`config.mk`:
```
export PLATFORM = ihp-sg13g2
export DESIGN_NAME = alu_sram_seq
export DESIGN_NICKNAME = d
export VERILOG_FILES = /design/src/rtl/alu_sram_seq.sv
export SDC_FILE = /design/constraint.sdc
export NUM_CORES = 1
export LEC_CHECK = 0
export ABC_AREA = 1
export BUFFER_PORTS_ARGS = -buffer_cell sg13g2_buf_1
export CORE_MARGIN = 20
export CORE_UTILIZATION = 30
export CTS_BUF_LIST = sg13g2_buf_16
export DETAILED_ROUTE_END_ITERATION = 12
export PLACE_DENSITY = 0.57
export REMOVE_ABC_BUFFERS = 1
export SYNTH_ARGS = -nofsm -noshare
export SYNTH_HDL_FRONTEND = slang
export SYNTH_SLANG_ARGS = --single-unit
```
`constraint.sdc`:
```
create_clock -name clk_i -period 2.4 [get_ports clk_i]
set_clock_uncertainty 0.05 [all_clocks]
set_input_delay 0.48 -clock clk_i [delete_from_list [all_inputs] [get_ports clk_i]]
set_output_delay 0.48 -clock clk_i [all_outputs]
set_load 0.02 [all_outputs]
```
`src/rtl/alu_sram_seq.sv`:
```
// Block sequencer: streams operand pairs out of the 1rw SRAM through the
// combinational ALU and writes each result back, four cycles per element.
module alu_sram_seq #(
    parameter int width_p      = 8,
    parameter int addr_width_p = 9,
    parameter int len_width_p  = 8
) (
    input  logic                    clk_i,
    input  logic                    reset_n_i,
    input  logic                    cmd_v_i,
    output logic                    cmd_ready_o,
    input  logic [1:0]              cmd_op_i,
    input  logic [addr_width_p-1:0] cmd_src_i,
    input  logic [addr_width_p-1:0] cmd_dst_i,
    input  logic [len_width_p-1:0]  cmd_len_i,
    input  logic                    abort_i,
    output logic                    busy_o,
    output logic                    done_o,
    output logic                    aborted_o,
    output logic [len_width_p-1:0]  elems_done_o,
    output logic [1:0]              alu_sel_o,
    output logic [width_p-1:0]      alu_a_o,
    output logic [width_p-1:0]      alu_b_o,
    input  logic [width_p-1:0]      alu_res_i,
    output logic                    sram_ce_o,
    output logic                    sram_we_o,
    output logic [addr_width_p-1:0] sram_addr_o,
    output logic [width_p-1:0]      sram_wd_o,
    output logic [width_p-1:0]      sram_wmask_o,
    input  logic [width_p-1:0]      sram_rd_i
);

    typedef enum logic [2:0] {IDLE, RD_A, RD_B, CAP, WR, DONE} state_e;

    state_e                  state, state_n;
    logic [width_p-1:0]      a_r, b_r;
    logic [len_width_p-1:0]  k, k_next, len_r;
    logic [1:0]              op_r;
    logic [addr_width_p-1:0] src_r, dst_r, addr_a;
    logic                    abort_pend, last;

    // Operand A of element k lives at src+2k, B right after it; wraps modulo 2^addr_width_p.
    assign k_next = k + len_width_p'(1);
    assign last   = (k_next == len_r);
    assign addr_a = src_r + addr_width_p'({k, 1'b0});

    assign alu_sel_o    = op_r;
    assign alu_a_o      = a_r;
    assign alu_b_o      = b_r;
    assign sram_wmask_o = '1;

    always_ff @(posedge clk_i or negedge reset_n_i) begin
        if (!reset_n_i) state <= IDLE;
        else            state <= state_n;
    end

    always_comb begin
        state_n     = state;
        cmd_ready_o = 1'b0;
        busy_o      = 1'b1;
        done_o      = 1'b0;
        aborted_o   = 1'b0;
        sram_ce_o   = 1'b0;
        sram_we_o   = 1'b0;
        sram_addr_o = '0;
        sram_wd_o   = '0;
        case (state)
            IDLE: begin
                cmd_ready_o = 1'b1;
                busy_o      = 1'b0;
                if (cmd_v_i) state_n = (cmd_len_i == '0) ? DONE : RD_A;
            end
            RD_A: begin
                sram_ce_o   = 1'b1;
                sram_addr_o = addr_a;
                state_n     = RD_B;
            end
            RD_B: begin
                sram_ce_o   = 1'b1;
                sram_addr_o = addr_a + addr_width_p'(1);
                state_n     = CAP;
            end
            CAP: state_n = WR;
            WR: begin
                sram_ce_o   = 1'b1;
                sram_we_o   = 1'b1;
                sram_addr_o = dst_r + addr_width_p'(k);
                sram_wd_o   = alu_res_i;
                state_n     = (last || abort_pend) ? DONE : RD_A;
            end
            DONE: begin
                done_o    = 1'b1;
                aborted_o = abort_pend;
                state_n   = IDLE;
            end
            default: state_n = IDLE;
        endcase
    end

    // Abort is only recorded while elements are in flight, so it never leaks into IDLE/DONE.
    always_ff @(posedge clk_i or negedge reset_n_i) begin
        if (!reset_n_i) begin
            a_r          <= '0;
            b_r          <= '0;
            k            <= '0;
            op_r         <= '0;
            src_r        <= '0;
            dst_r        <= '0;
            len_r        <= '0;
            abort_pend   <= 1'b0;
            elems_done_o <= '0;
        end else begin
            if (state == IDLE && cmd_v_i) begin
                op_r         <= cmd_op_i;
                src_r        <= cmd_src_i;
                dst_r        <= cmd_dst_i;
                len_r        <= cmd_len_i;
                k            <= '0;
                elems_done_o <= '0;
                abort_pend   <= 1'b0;
            end
            if (abort_i && (state == RD_A || state == RD_B || state == CAP || state == WR))
                abort_pend <= 1'b1;
            if (state == RD_B) a_r <= sram_rd_i;
            if (state == CAP)  b_r <= sram_rd_i;
            if (state == WR) begin
                elems_done_o <= k_next;
                if (!(last || abort_pend)) k <= k_next;
            end
        end
    end

endmodule

```
# Word-level counts from Yosys, hierarchy flattened
# Index checks and enable logic that the tools add are counted.
# op_classes
reduce_logical,11
muxes,19
eq_ne,7
add_sub_neg,4
# op_table
operator,n
$mux 8,6
$pmux 9 s3,1
$pmux 3 s5,1
$add 9x1->9 const B,1
$add 9x8->9,1
$add 9x9->9,1
$mux 3,3
$add 8x1->8 const B,1
$eq 8x8->1,1
$logic_not 8->1,1
$mux 1,8
$eq 3x2->1 const B,2
$eq 3x3->1 const B,2
$logic_or 1x1->1,4
$reduce_bool 2->1,2
$eq 3x1->1 const B,1
$logic_not 3->1,1
$reduce_or 3->1,1
$logic_and 1x1->1,2
$ne 2x2->1 const B,1
# totals
in_bits,48
regBits,64
wordCells,51

# Depth between registers and ports, before layout
# Gate-level depths: netlist (run 1).
# logic_depth
depth_word,6
depth_mapped,18
mapped_depth_nobuf,17

# Least setup slack after synthesis (run 1)
# No wires, ideal clock.
# synth_path
path_type,flip-flop to output port
from,register k[0]
to,output sram_addr_o[7]
stages_incl_launch_ff,17
path_slack_ns,0.501
required_time_ns,1.870
path_buffers,1
t_arrival_ns,1.369
path_cell_list,dfrbpq_1 -> buf_8 -> xor2_1 -> inv_1 -> nor2_1 -> inv_1 -> nor2_1 -> inv_1 -> nor2_1 -> and2_1 -> nand2_1 -> nor2_2 -> nand2_1 -> nand2_1 -> nand2_1 -> nand2_1 -> nand3_1
# synth_between
elab_chain_len,3
elab_cells_between_ends,4
# synth_lines
element,line_no,source
start: declaration,37,"logic [len_width_p-1:0] k, k_next, len_r;"
start signal: assignment,128,if (!(last || abort_pend)) k <= k_next;
$add 9x9->9,45,"assign addr_a = src_r + addr_width_p'({k, 1'b0});"
$add 9x1->9,80,sram_addr_o = addr_a + addr_width_p'(1);
$pmux 9 s3 *,67,case (state)
end: declaration,27,"output logic [addr_width_p-1:0] sram_addr_o,"
# Mark *: on every way between the ends. The rest lies on a longest branch, timed or not.

# Worst setup path after layout (run 1)
# Ends and elaborated chain as after synthesis.

==> results.sh, run 1 <==
export IMPL_outcome="finished, violations left"
export IMPL_violations="fanout limit"
export IMPL_vias=3080
export IMPL_nets=610
export IMPL_yosysSeqAreaShare_pct=49.0
export IMPL_grt_overflow=0
export IMPL_crit_required_ns=1.87
export IMPL_fin_crit_sh_pct=93.3
export IMPL_critPathKind="reg2out"
export IMPL_cp_top_family="simple AND/OR/NAND/NOR gates"
export IMPL_crit_slowest_cell="dfrbpq_2"
export IMPL_crit_path_max_incr_delay_ns=0.23
export IMPL_fmax_ghz=0.446
export IMPL_critical_path_endpoint_type="output pin"
export IMPL_io_buffers=96
export IMPL_powerDensity_mw_per_mm2=621
export IMPL_cts_hold_buf=0
export IMPL_fin_crit_ns=2.24
export IMPL_root_buffer="buf_16"
export IMPL_multi_input_area_mm2=0.00279
export IMPL_grt_pass1_wl_um=20600
export IMPL_grt_max_degree=17
export IMPL_die_area_mm2=0.0346
export IMPL_viasPerCell=5.50
export IMPL_whs_path_depth=2
export IMPL_cts_sinks=64
export IMPL_antenna_cells=0
export IMPL_core_mm2=0.0203
export IMPL_postPlaceCellArea_mm2=0.00715
export IMPL_synthFlopType="dfrbpq_1"
export IMPL_die_h_um=186
export IMPL_antenna_found_initial=0
export IMPL_hp_class="reg2reg"
export IMPL_peakVddDrop_v=0.0144
export IMPL_cts_tree="built"
export IMPL_post_route_drc_count=0
export IMPL_drive_gt1_share_pct=5.54
export IMPL_dr_pass1_iters=4
export IMPL_design_area_mm2=0.00797
export IMPL_crit_buf_inv=4
export IMPL_htreeDepth=4
export IMPL_track_usage_pct=5.38
export IMPL_place_gp_congestion=0.507
export IMPL_r2r_cells=9
export IMPL_dp_final_hpwl_um=11300
export IMPL_pin_count=105
export IMPL_power_leakage_nw=814
export IMPL_cp_arrival_ns=1.71
export IMPL_n_fill_cell=1312
export IMPL_worst_path_most_repeated_cell="nand2_1"
export IMPL_max_slew_margin_pct=87.9
export IMPL_setup_viol=0
export IMPL_ys_seq_elements=64
export IMPL_yosys_warnings=1
export IMPL_start_util_pct=31.5
export IMPL_nWellTaps=0
export IMPL_crit_fanout=8
export IMPL_rows=37
export IMPL_wirelength_um=13700
export IMPL_syn_area_per_cell_um2=14.9
export IMPL_syn_area_mm2=0.00640
export IMPL_ant_nets=0
export IMPL_drtIter0Drc=104
export IMPL_grt_pass1_vias=3194
export IMPL_insertion_delay_ns=0.21
export IMPL_cts_path_max_buffers=2
export IMPL_area_growth_syn_to_layout_pct=24.5
export IMPL_hold_viol_final=0
export IMPL_cp_start_kind="flip-flop"
export IMPL_drv_fanout=1
export IMPL_clkTransAtPathRegs_ns=0.02
export IMPL_cp_depth=16
export IMPL_hold_slack_ns=0.237
export IMPL_drv_max_cap_violation_count=0
export IMPL_cts_buffers=17
export IMPL_seqCellArea_mm2=0.00314
export IMPL_synthCells=431
export IMPL_tightest_slew_ns=0.302
export IMPL_cp_cell_sequence="xor2_1 > inv_1 > nor2_1 > inv_1 > nor2_1 > inv_1 > nor2_2 > and2_1 > nand2_2 > nor2_2 > nand2_1 > nand2_1 > nand2_1 > nand2_1 > nand3_1 > buf_2"
export IMPL_final_max_slew_viol_count=0
export IMPL_synth_distinct_cells=26
export IMPL_die_w_um=186
export IMPL_detail_route_wl_per_cell_um=24.5
[synthesized netlist by cell type (4+ instances only)]
cell	instances	area (µm²)
xnor2_1	12	174
nand2_1	80	581
o21ai_1	44	399
nor2_1	29	210
inv_1	52	283
nand2b_1	9	81.6
mux2_1	17	308
dfrbpq_1	64	3140
xor2_1	13	189
a21oi_1	29	263
buf_4	4	58.1
buf_1	16	116
nand4_1	4	43.5
nor2b_1	10	90.7
nand3_1	33	299
[report_power, final]
part           internal [W]  switching [W]
clock               0.00102       0.000369
combinational      0.000535       0.000866
sequential          0.00200       0.000162
[layout make-up]
type	instances	area share, %
Timing Repair Buffer	127	11.6
Multi-Input combinational cell	292	35.0
Sequential cell	64	39.4
Inverter	52	3.57
Tie cell	8	0.728
Clock buffer	17	9.67
[path summary, 6_finish.rpt]
path,from,endpoint,slack (ns)
hold / removal,alu_b_o[6],alu_b_o[6],0.24
setup / recovery,k[0],sram_addr_o[7],0.16
hold reg to reg,alu_b_o[6],alu_b_o[6],0.24
max in group asynchronous,reset_n_i,k[0],1.13
min in group asynchronous,reset_n_i,alu_b_o[1],0.60
setup reg to reg,k[2],k[2],0.53
[metrics by stage]
step	cells	total power [W]	worst slack, ns	setup TNS, ns	utilization [%]
floorplan	416	0.00310	0.381	0	-
global placement	541	0.00355	0.324	0	35.2
detailed placement	541	0.00357	0.247	0	35.2
CTS	558	0.00498	0.0129	0	39.0
global route	560	0.00523	-0.00363	-0.00363	39.2
finish	560	0.00495	0.160	0	39.2
[tightest hold or removal path, stage by stage, from the launching register on]
cell and delay [ns]:
dfrbpq_1 0.17, nand2_1 0.04, o21ai_1 0.04
[state kept, by name (all words and copies together), names as in the netlist]
register,flops
len_r,8
alu_a_o,8
alu_b_o,8
alu_sel_o,2
elems_done_o,8
src_r,9
k,8
abort_pend,1
dst_r,9
state,3
[cells in the final DEF, fill, tap and decap left out, drive strengths merged]
master	Yosys	routed
a21oi	29	29
a22oi	2	2
and2	1	1
buf	22	144
dfrbpq	64	64
inv	52	52
mux2	17	17
nand2	81	81
nand2b	9	9
nand3	33	33
nand3b	2	2
nand4	4	4
nor2	31	31
nor2b	10	10
nor3	1	1
nor4	2	2
o21ai	44	44
or2	1	1
tiehi	1	8
xnor2	12	12
xor2	13	13
[per-layer routing]
metal / wire length (µm) / global-route usage, %
Metal5: 0 / 0
Metal4: 166 / 0
Metal3: 6150 / 8.76
Metal2: 7400 / 13.3
[logic make-up (layout without fill, tap and decap cells)]
| kind of cell | count (synthesis) | count (layout) | synth area share (%) |
|---|---|---|---|
| simple gates | 175 | 175 | 22.1 |
| compound gates | 75 | 75 | 10.7 |
| buf+inv | 74 | 196 | 7.65 |
| flops | 64 | 64 | 49.0 |
| xor+xnor | 25 | 25 | 5.67 |
| mux | 17 | 17 | 4.82 |
| other cells | 1 | 8 | 0.113 |
[what timing repair did]
action | in CTS | in global routing
endpoints found under the setup margin | 0 | 3
gates resized for setup | 0 | 10
endpoints found under the hold margin | 0 | 0
setup buffers | 0 | 2
No activity file was read; power rests on OpenSTA's default activity.
==> run 2: changes to the inputs <==
--- a/config.mk
+++ b/config.mk
@@ -7,7 +7,6 @@
 export LEC_CHECK = 0
 export ABC_AREA = 1
 export BUFFER_PORTS_ARGS = -buffer_cell sg13g2_buf_1
-export CORE_MARGIN = 20
 export CORE_UTILIZATION = 30
 export CTS_BUF_LIST = sg13g2_buf_16
 export DETAILED_ROUTE_END_ITERATION = 12
==> run 2 against run 1 <==
Effect of this change: the run still ends with fanout limit unresolved; wire length decreased by 0.19%; clock power hardly changed; via count is 1.7% higher; critical endpoint unchanged; largest cell class unchanged.
==> results.sh, run 2 (same netlist as run 1, synthesis figures left out) <==
export IMPL_die_w_um=181
export IMPL_area_growth_syn_to_layout_pct=24.6
export IMPL_io_buffers=96
export IMPL_nWellTaps=0
export IMPL_grt_pass1_wl_um=21100
export IMPL_antenna_found_initial=0
export IMPL_ant_nets=0
export IMPL_grt_overflow=0
export IMPL_dp_final_hpwl_um=11100
export IMPL_critPathKind="reg2out"
export IMPL_powerDensity_mw_per_mm2=623
export IMPL_layout_commonest_cell="buf_1"
export IMPL_rows=38
export IMPL_cts_hold_buf=0
export IMPL_root_buffer="buf_16"
export IMPL_largest_registers="dst_r x9, src_r x9"
export IMPL_clkTransAtPathRegs_ns=0.02
export IMPL_fin_crit_sh_pct=92.9
export IMPL_multi_input_area_mm2=0.00279
export IMPL_hold_viol_final=0
export IMPL_reg2reg_setup_slack_ns=0.55
export IMPL_dr_pass1_iters=4
export IMPL_cp_start_kind="flip-flop"
export IMPL_cts_tree="built"
export IMPL_layout_common_cells="125 x buf_1, 77 x nand2_1, 62 x dfrbpq_1"
export IMPL_drtIter0Drc=110
export IMPL_place_gp_congestion=0.548
export IMPL_pin_count=105
export IMPL_drv_fanout=1
export IMPL_drive_gt1_share_pct=5.70
export IMPL_hold_start="alu_b_o[4]"
export IMPL_peakVddDrop_v=0.00823
export IMPL_detail_route_wl_per_cell_um=24.4
export IMPL_gr_max_usage_layer="Metal2"
export IMPL_whs_path_depth=2
export IMPL_p_sw_share_pct=28.5
export IMPL_final_max_slew_viol_count=0
export IMPL_crit_fanout=6
export IMPL_htreeDepth=4
export IMPL_vias=3131
export IMPL_insertion_delay_ns=0.21
export IMPL_combPwrFrac_pct=28.4
export IMPL_fmax_ghz=0.449
export IMPL_reg2reg_to="k[7]"
export IMPL_finalWorstSetupSlack_ns=0.170
export IMPL_setup_viol=0
export IMPL_wirelength_um=13700
export IMPL_use_metal3_pct=9.20
export IMPL_max_slew_margin_pct=87.0
export IMPL_p_int_w=0.00355
export IMPL_cp_arrival_ns=1.70
export IMPL_grt_max_degree=17
export IMPL_r2r_cells=10
export IMPL_core_mm2=0.0209
export IMPL_post_route_drc_count=0
export IMPL_use_metal4_pct=0
export IMPL_n_fill_cell=1363
export IMPL_tightest_slew_ns=0.327
export IMPL_p_seq_share_pct=43.4
export IMPL_cts_path_max_buffers=2
export IMPL_hold_slack_ns=0.234
export IMPL_metal2_usage_pct=13.9
export IMPL_outcome="finished, violations left"
export IMPL_pre_cts_slack_ns=0.255
export IMPL_p_sw_w=0.00142
export IMPL_cts_buffers=17
export IMPL_violations="fanout limit"
export IMPL_seqCellArea_mm2=0.00314
export IMPL_crit_required_ns=1.87
export IMPL_track_usage_pct=5.65
export IMPL_start_util_pct=30.6
export IMPL_hold_end="alu_b_o[4]"
export IMPL_antenna_cells=0
export IMPL_hp_class="reg2reg"
export IMPL_drv_max_cap_violation_count=0
export IMPL_viasPerCell=5.58
export IMPL_fin_crit_ns=2.23
export IMPL_grt_pass1_vias=3224
export IMPL_critical_path_endpoint_type="output pin"
export IMPL_power_leakage_nw=846
export IMPL_cts_sinks=64
export IMPL_r2r_start="k[0]"
export IMPL_die_h_um=181
export IMPL_clkPwrFrac_pct=28.1
export IMPL_die_area_mm2=0.0328
export IMPL_nets=611
==> run 2: cell count changes in the layout (fill, tap and decap cells not counted) <==
| cell | delta |
|---|---|
| a21oi_1 | +1 |
| a21oi_2 | -1 |
| and2_1 | -1 |
| and2_2 | +1 |
| buf_1 | +1 |
| nand2_1 | -1 |
| nand2_2 | +1 |
==> run 2: power by group through the flow <==
stage	registers (W)	logic, W	clock network [W]
floorplan	0.00222	0.000883	0
global placement	0.00217	0.00138	0
detailed placement	0.00218	0.00140	0
CTS	0.00217	0.00141	0.00142
global route	0.00220	0.00157	0.00146
finish	0.00216	0.00141	0.00140
==> run 2: worst max-delay path by stage <==
stage / cells past startpoint / to / slack (ns) / from
after floorplan: 6 / elems_done_o[0] / 0.38 / state[2]
after global placement: 16 / sram_addr_o[7] / 0.32 / k[0]
after detailed placement: 16 / sram_addr_o[7] / 0.26 / k[0]
after CTS: 16 / sram_addr_o[7] / 0.01 / k[0]
after global routing: 16 / sram_addr_o[7] / -0.0001 / src_r[1]
final: 16 / sram_addr_o[7] / 0.17 / k[1]
==> run 2: routing by layer <==
layer   wire (µm)  part of all wire [%]
Metal5          0                     0
Metal4         77                  0.56
Metal3       6150                    45
Metal2       7460                    55
==> run 2: layout make-up <==
type | count | share of cell area (%)
Inverter | 52 | 3.57
Multi-Input combinational cell | 292 | 35.0
Timing Repair Buffer | 128 | 11.7
Clock buffer | 17 | 9.67
Sequential cell | 64 | 39.3
Tie cell | 8 | 0.728
==> run 2: what timing repair did <==
item,CTS,global route
setup endpoints to repair,0,3
gates resized for setup,0,11
setup buffers,0,3
==> run 2: worst max-delay path, cell delays in order, from the launching register on <==
cell      delay, ns
dfrbpq_2       0.21
inv_1          0.07
nand2_1        0.10
a21oi_2        0.10
nand2_1        0.08
nand3_1        0.05
nand2_1        0.08
nand2_1        0.05
nand2_1        0.08
xnor2_1        0.15
nor2_2         0.11
nand2_2        0.07
nand2_1        0.05
nand2_1        0.05
nand2_1        0.04
nand3_1        0.08
buf_2          0.12
==> run 2: per-stage QoR <==
stage	area, µm²	setup TNS, ns	power (W)	instances	utilization (%)
floorplan	6250	0	0.00310	416	-
global placement	7150	0	0.00355	541	34.2
detailed placement	7150	0	0.00357	541	34.2
CTS	7930	0	0.00499	558	37.9
global route	7980	-0.0000973	0.00523	561	38.2
finish	7980	0	0.00497	561	38.2
==> run 3: changes to the inputs <==
--- a/config.mk
+++ b/config.mk
@@ -10,7 +10,7 @@
 export CORE_UTILIZATION = 30
 export CTS_BUF_LIST = sg13g2_buf_16
 export DETAILED_ROUTE_END_ITERATION = 12
-export PLACE_DENSITY = 0.57
+export PLACE_DENSITY_LB_ADDON = 0.15
 export REMOVE_ABC_BUFFERS = 1
 export SYNTH_ARGS = -nofsm -noshare
 export SYNTH_HDL_FRONTEND = slang
==> run 3 against run 2 <==
Effect of this change: the flow still finishes with violations (fanout limit); sequential power about the same; wire length rose by 1.6%; register-to-register slack worse by 0.11 ns; utilization grew 0.078 points; critical endpoint unchanged; worst setup slack gained 0.061 ns; count of clock-buffer cells in the layout unchanged; flip-flop and latch count is the same; global-route usage increased by 0.36 points; sequential share of layout area decreased by 0.058 points.
==> results.sh, run 3 (same netlist as run 1, synthesis figures left out) <==
export IMPL_crit_path_max_incr_delay_ns=0.20
export IMPL_largest_registers="dst_r x9, src_r x9"
export IMPL_dp_final_hpwl_um=11300
export IMPL_fin_crit_sh_pct=90.3
export IMPL_cp_arrival_ns=1.64
export IMPL_crit_buf_inv=4
export IMPL_fin_crit_ns=2.17
export IMPL_power_w=0.00497
export IMPL_n_fill_cell=1388
export IMPL_track_usage_pct=6.01
export IMPL_drtIter0Drc=151
export IMPL_critical_path_endpoint_type="output pin"
export IMPL_cts_tree="built"
export IMPL_final_max_slew_viol_count=0
export IMPL_max_slew_margin_pct=86.2
export IMPL_cts_sinks=64
export IMPL_cp_cell_sequence="xor2_1 > inv_1 > nor2_2 > inv_1 > nor2_1 > inv_1 > nor2_2 > and2_1 > nand2_2 > nor2_2 > nand2_1 > nand2_1 > nand2_1 > nand2_1 > nand3_1 > buf_2"
export IMPL_layout_commonest_cell="buf_1"
export IMPL_hp_class="reg2reg"
export IMPL_hold_viol_final=0
export IMPL_outcome="finished, violations left"
export IMPL_cts_path_max_buffers=2
export IMPL_area_growth_syn_to_layout_pct=24.9
export IMPL_design_area_mm2=0.00799
export IMPL_cp_top_family="simple AND/OR/NAND/NOR gates"
export IMPL_fin_setup_tns_ns=0
export IMPL_pin_count=105
export IMPL_setup_viol=0
export IMPL_drive_gt1_share_pct=6.05
export IMPL_crit_fanout=4
export IMPL_die_h_um=181
export IMPL_insertion_delay_ns=0.22
export IMPL_ant_nets=0
export IMPL_wirelength_um=13900
export IMPL_tightest_slew_ns=0.345
export IMPL_grt_pass1_vias=3330
export IMPL_layout_common_cells="126 x buf_1, 77 x nand2_1, 61 x dfrbpq_1"
export IMPL_rows=38
export IMPL_drv_fanout=1
export IMPL_place_gp_congestion=0.548
export IMPL_root_buffer="buf_16"
export IMPL_io_buffers=96
export IMPL_detail_route_wl_per_cell_um=24.7
export IMPL_final_util_pct=38.3
export IMPL_die_area_mm2=0.0328
export IMPL_cts_hold_buf=0
export IMPL_fmax_ghz=0.461
export IMPL_die_w_um=181
export IMPL_drv_max_cap_violation_count=0
export IMPL_critPathKind="reg2out"
export IMPL_power_leakage_nw=841
export IMPL_grt_overflow=0
export IMPL_dr_pass1_iters=4
export IMPL_peakVddDrop_v=0.00950
export IMPL_crit_slowest_cell="dfrbpq_2"
export IMPL_violations="fanout limit"
export IMPL_antenna_cells=0
export IMPL_postPlaceCellArea_mm2=0.00716
export IMPL_cts_buffers=17
export IMPL_viasPerCell=5.51
export IMPL_post_route_drc_count=0
export IMPL_powerDensity_mw_per_mm2=622
export IMPL_start_util_pct=30.6
export IMPL_grt_max_degree=17
export IMPL_crit_required_ns=1.87
export IMPL_vias=3099
export IMPL_worst_path_most_repeated_cell="nand2_1"
export IMPL_grt_pass1_wl_um=21800
export IMPL_nets=612
export IMPL_core_mm2=0.0209
export IMPL_clkTransAtPathRegs_ns=0.02
export IMPL_nWellTaps=0
export IMPL_cp_start_kind="flip-flop"
export IMPL_rsz0062_at_grt="false"
export IMPL_antenna_found_initial=0
export IMPL_htreeDepth=4
-- run 3: changes by cell type in the layout (fill, tap and decap cells not counted), sizes merged --
cell / previous run / this run
buf: 145 / 146
-- run 3: worst register-to-register path, stage by stage (launching register included) --
cell and delay [ns]:
dfrbpq_2 0.20, buf_1 0.14, nand3_1 0.23, nor2_2 0.16, nand4_1 0.20, xor2_1 0.16, xor2_1 0.14, nand4_1 0.17
nand3_1 0.21, nand3_1 0.11, o21ai_1 0.06
-- run 3: metal layers --
layer / vias to the layer above / track usage (%) / share of wire, % / wire length, µm
Metal1: 1699 / - / - / -
Metal2: 1368 / 13.3 / 48 / 6700
Metal3: 32 / 10.8 / 50 / 6990
Metal4: 0 / 0.0954 / 1.6 / 220
Metal5: - / 0 / 0 / 0
-- run 3: repair_timing --
action	in CTS	in global routing
gates resized for setup	1	12
setup endpoints to repair	2	3
pin swaps	0	1
setup buffers	0	3
-- run 3: cell type report --
type	instances	area [µm²]	area share (%)
Clock buffer	17	771	9.65
Inverter	52	285	3.56
Sequential cell	64	3140	39.3
Timing Repair Buffer	129	942	11.8
Multi-Input combinational cell	292	2800	35.0
Tie cell	8	58.1	0.726
-- run 3: metrics by stage --
step / cells / setup WS [ns] / hold slack (ns)
floorplan: 416 / 0.381 / 0.226
global route: 562 / 0.00493 / 0.257
detailed placement: 542 / 0.239 / 0.233
finish: 562 / 0.232 / 0.236
global placement: 542 / 0.290 / 0.226
CTS: 559 / 0.0626 / 0.241
-- run 3: path summary, 6_finish.rpt --
| kind | from | endpoint | slack, ns | cells after the start |
|---|---|---|---|---|
| setup / recovery | src_r[1] | sram_addr_o[7] | 0.23 | 16 |
| hold / removal | alu_b_o[4] | alu_b_o[4] | 0.24 | 2 |
| setup reg to reg | k[0] | k[5] | 0.44 | 10 |
| hold reg to reg | alu_b_o[4] | alu_b_o[4] | 0.24 | 2 |
| max in group asynchronous | reset_n_i | dst_r[7] | 1.23 | 3 |
| min in group asynchronous | reset_n_i | len_r[7] | 0.54 | 1 |
-- run 3: report_power, final --
part           switching, W  total [W]  internal [W]
logic              0.000870    0.00140      0.000534
registers          0.000167    0.00217       0.00200
clock network      0.000380    0.00140       0.00102
total               0.00142    0.00497       0.00355
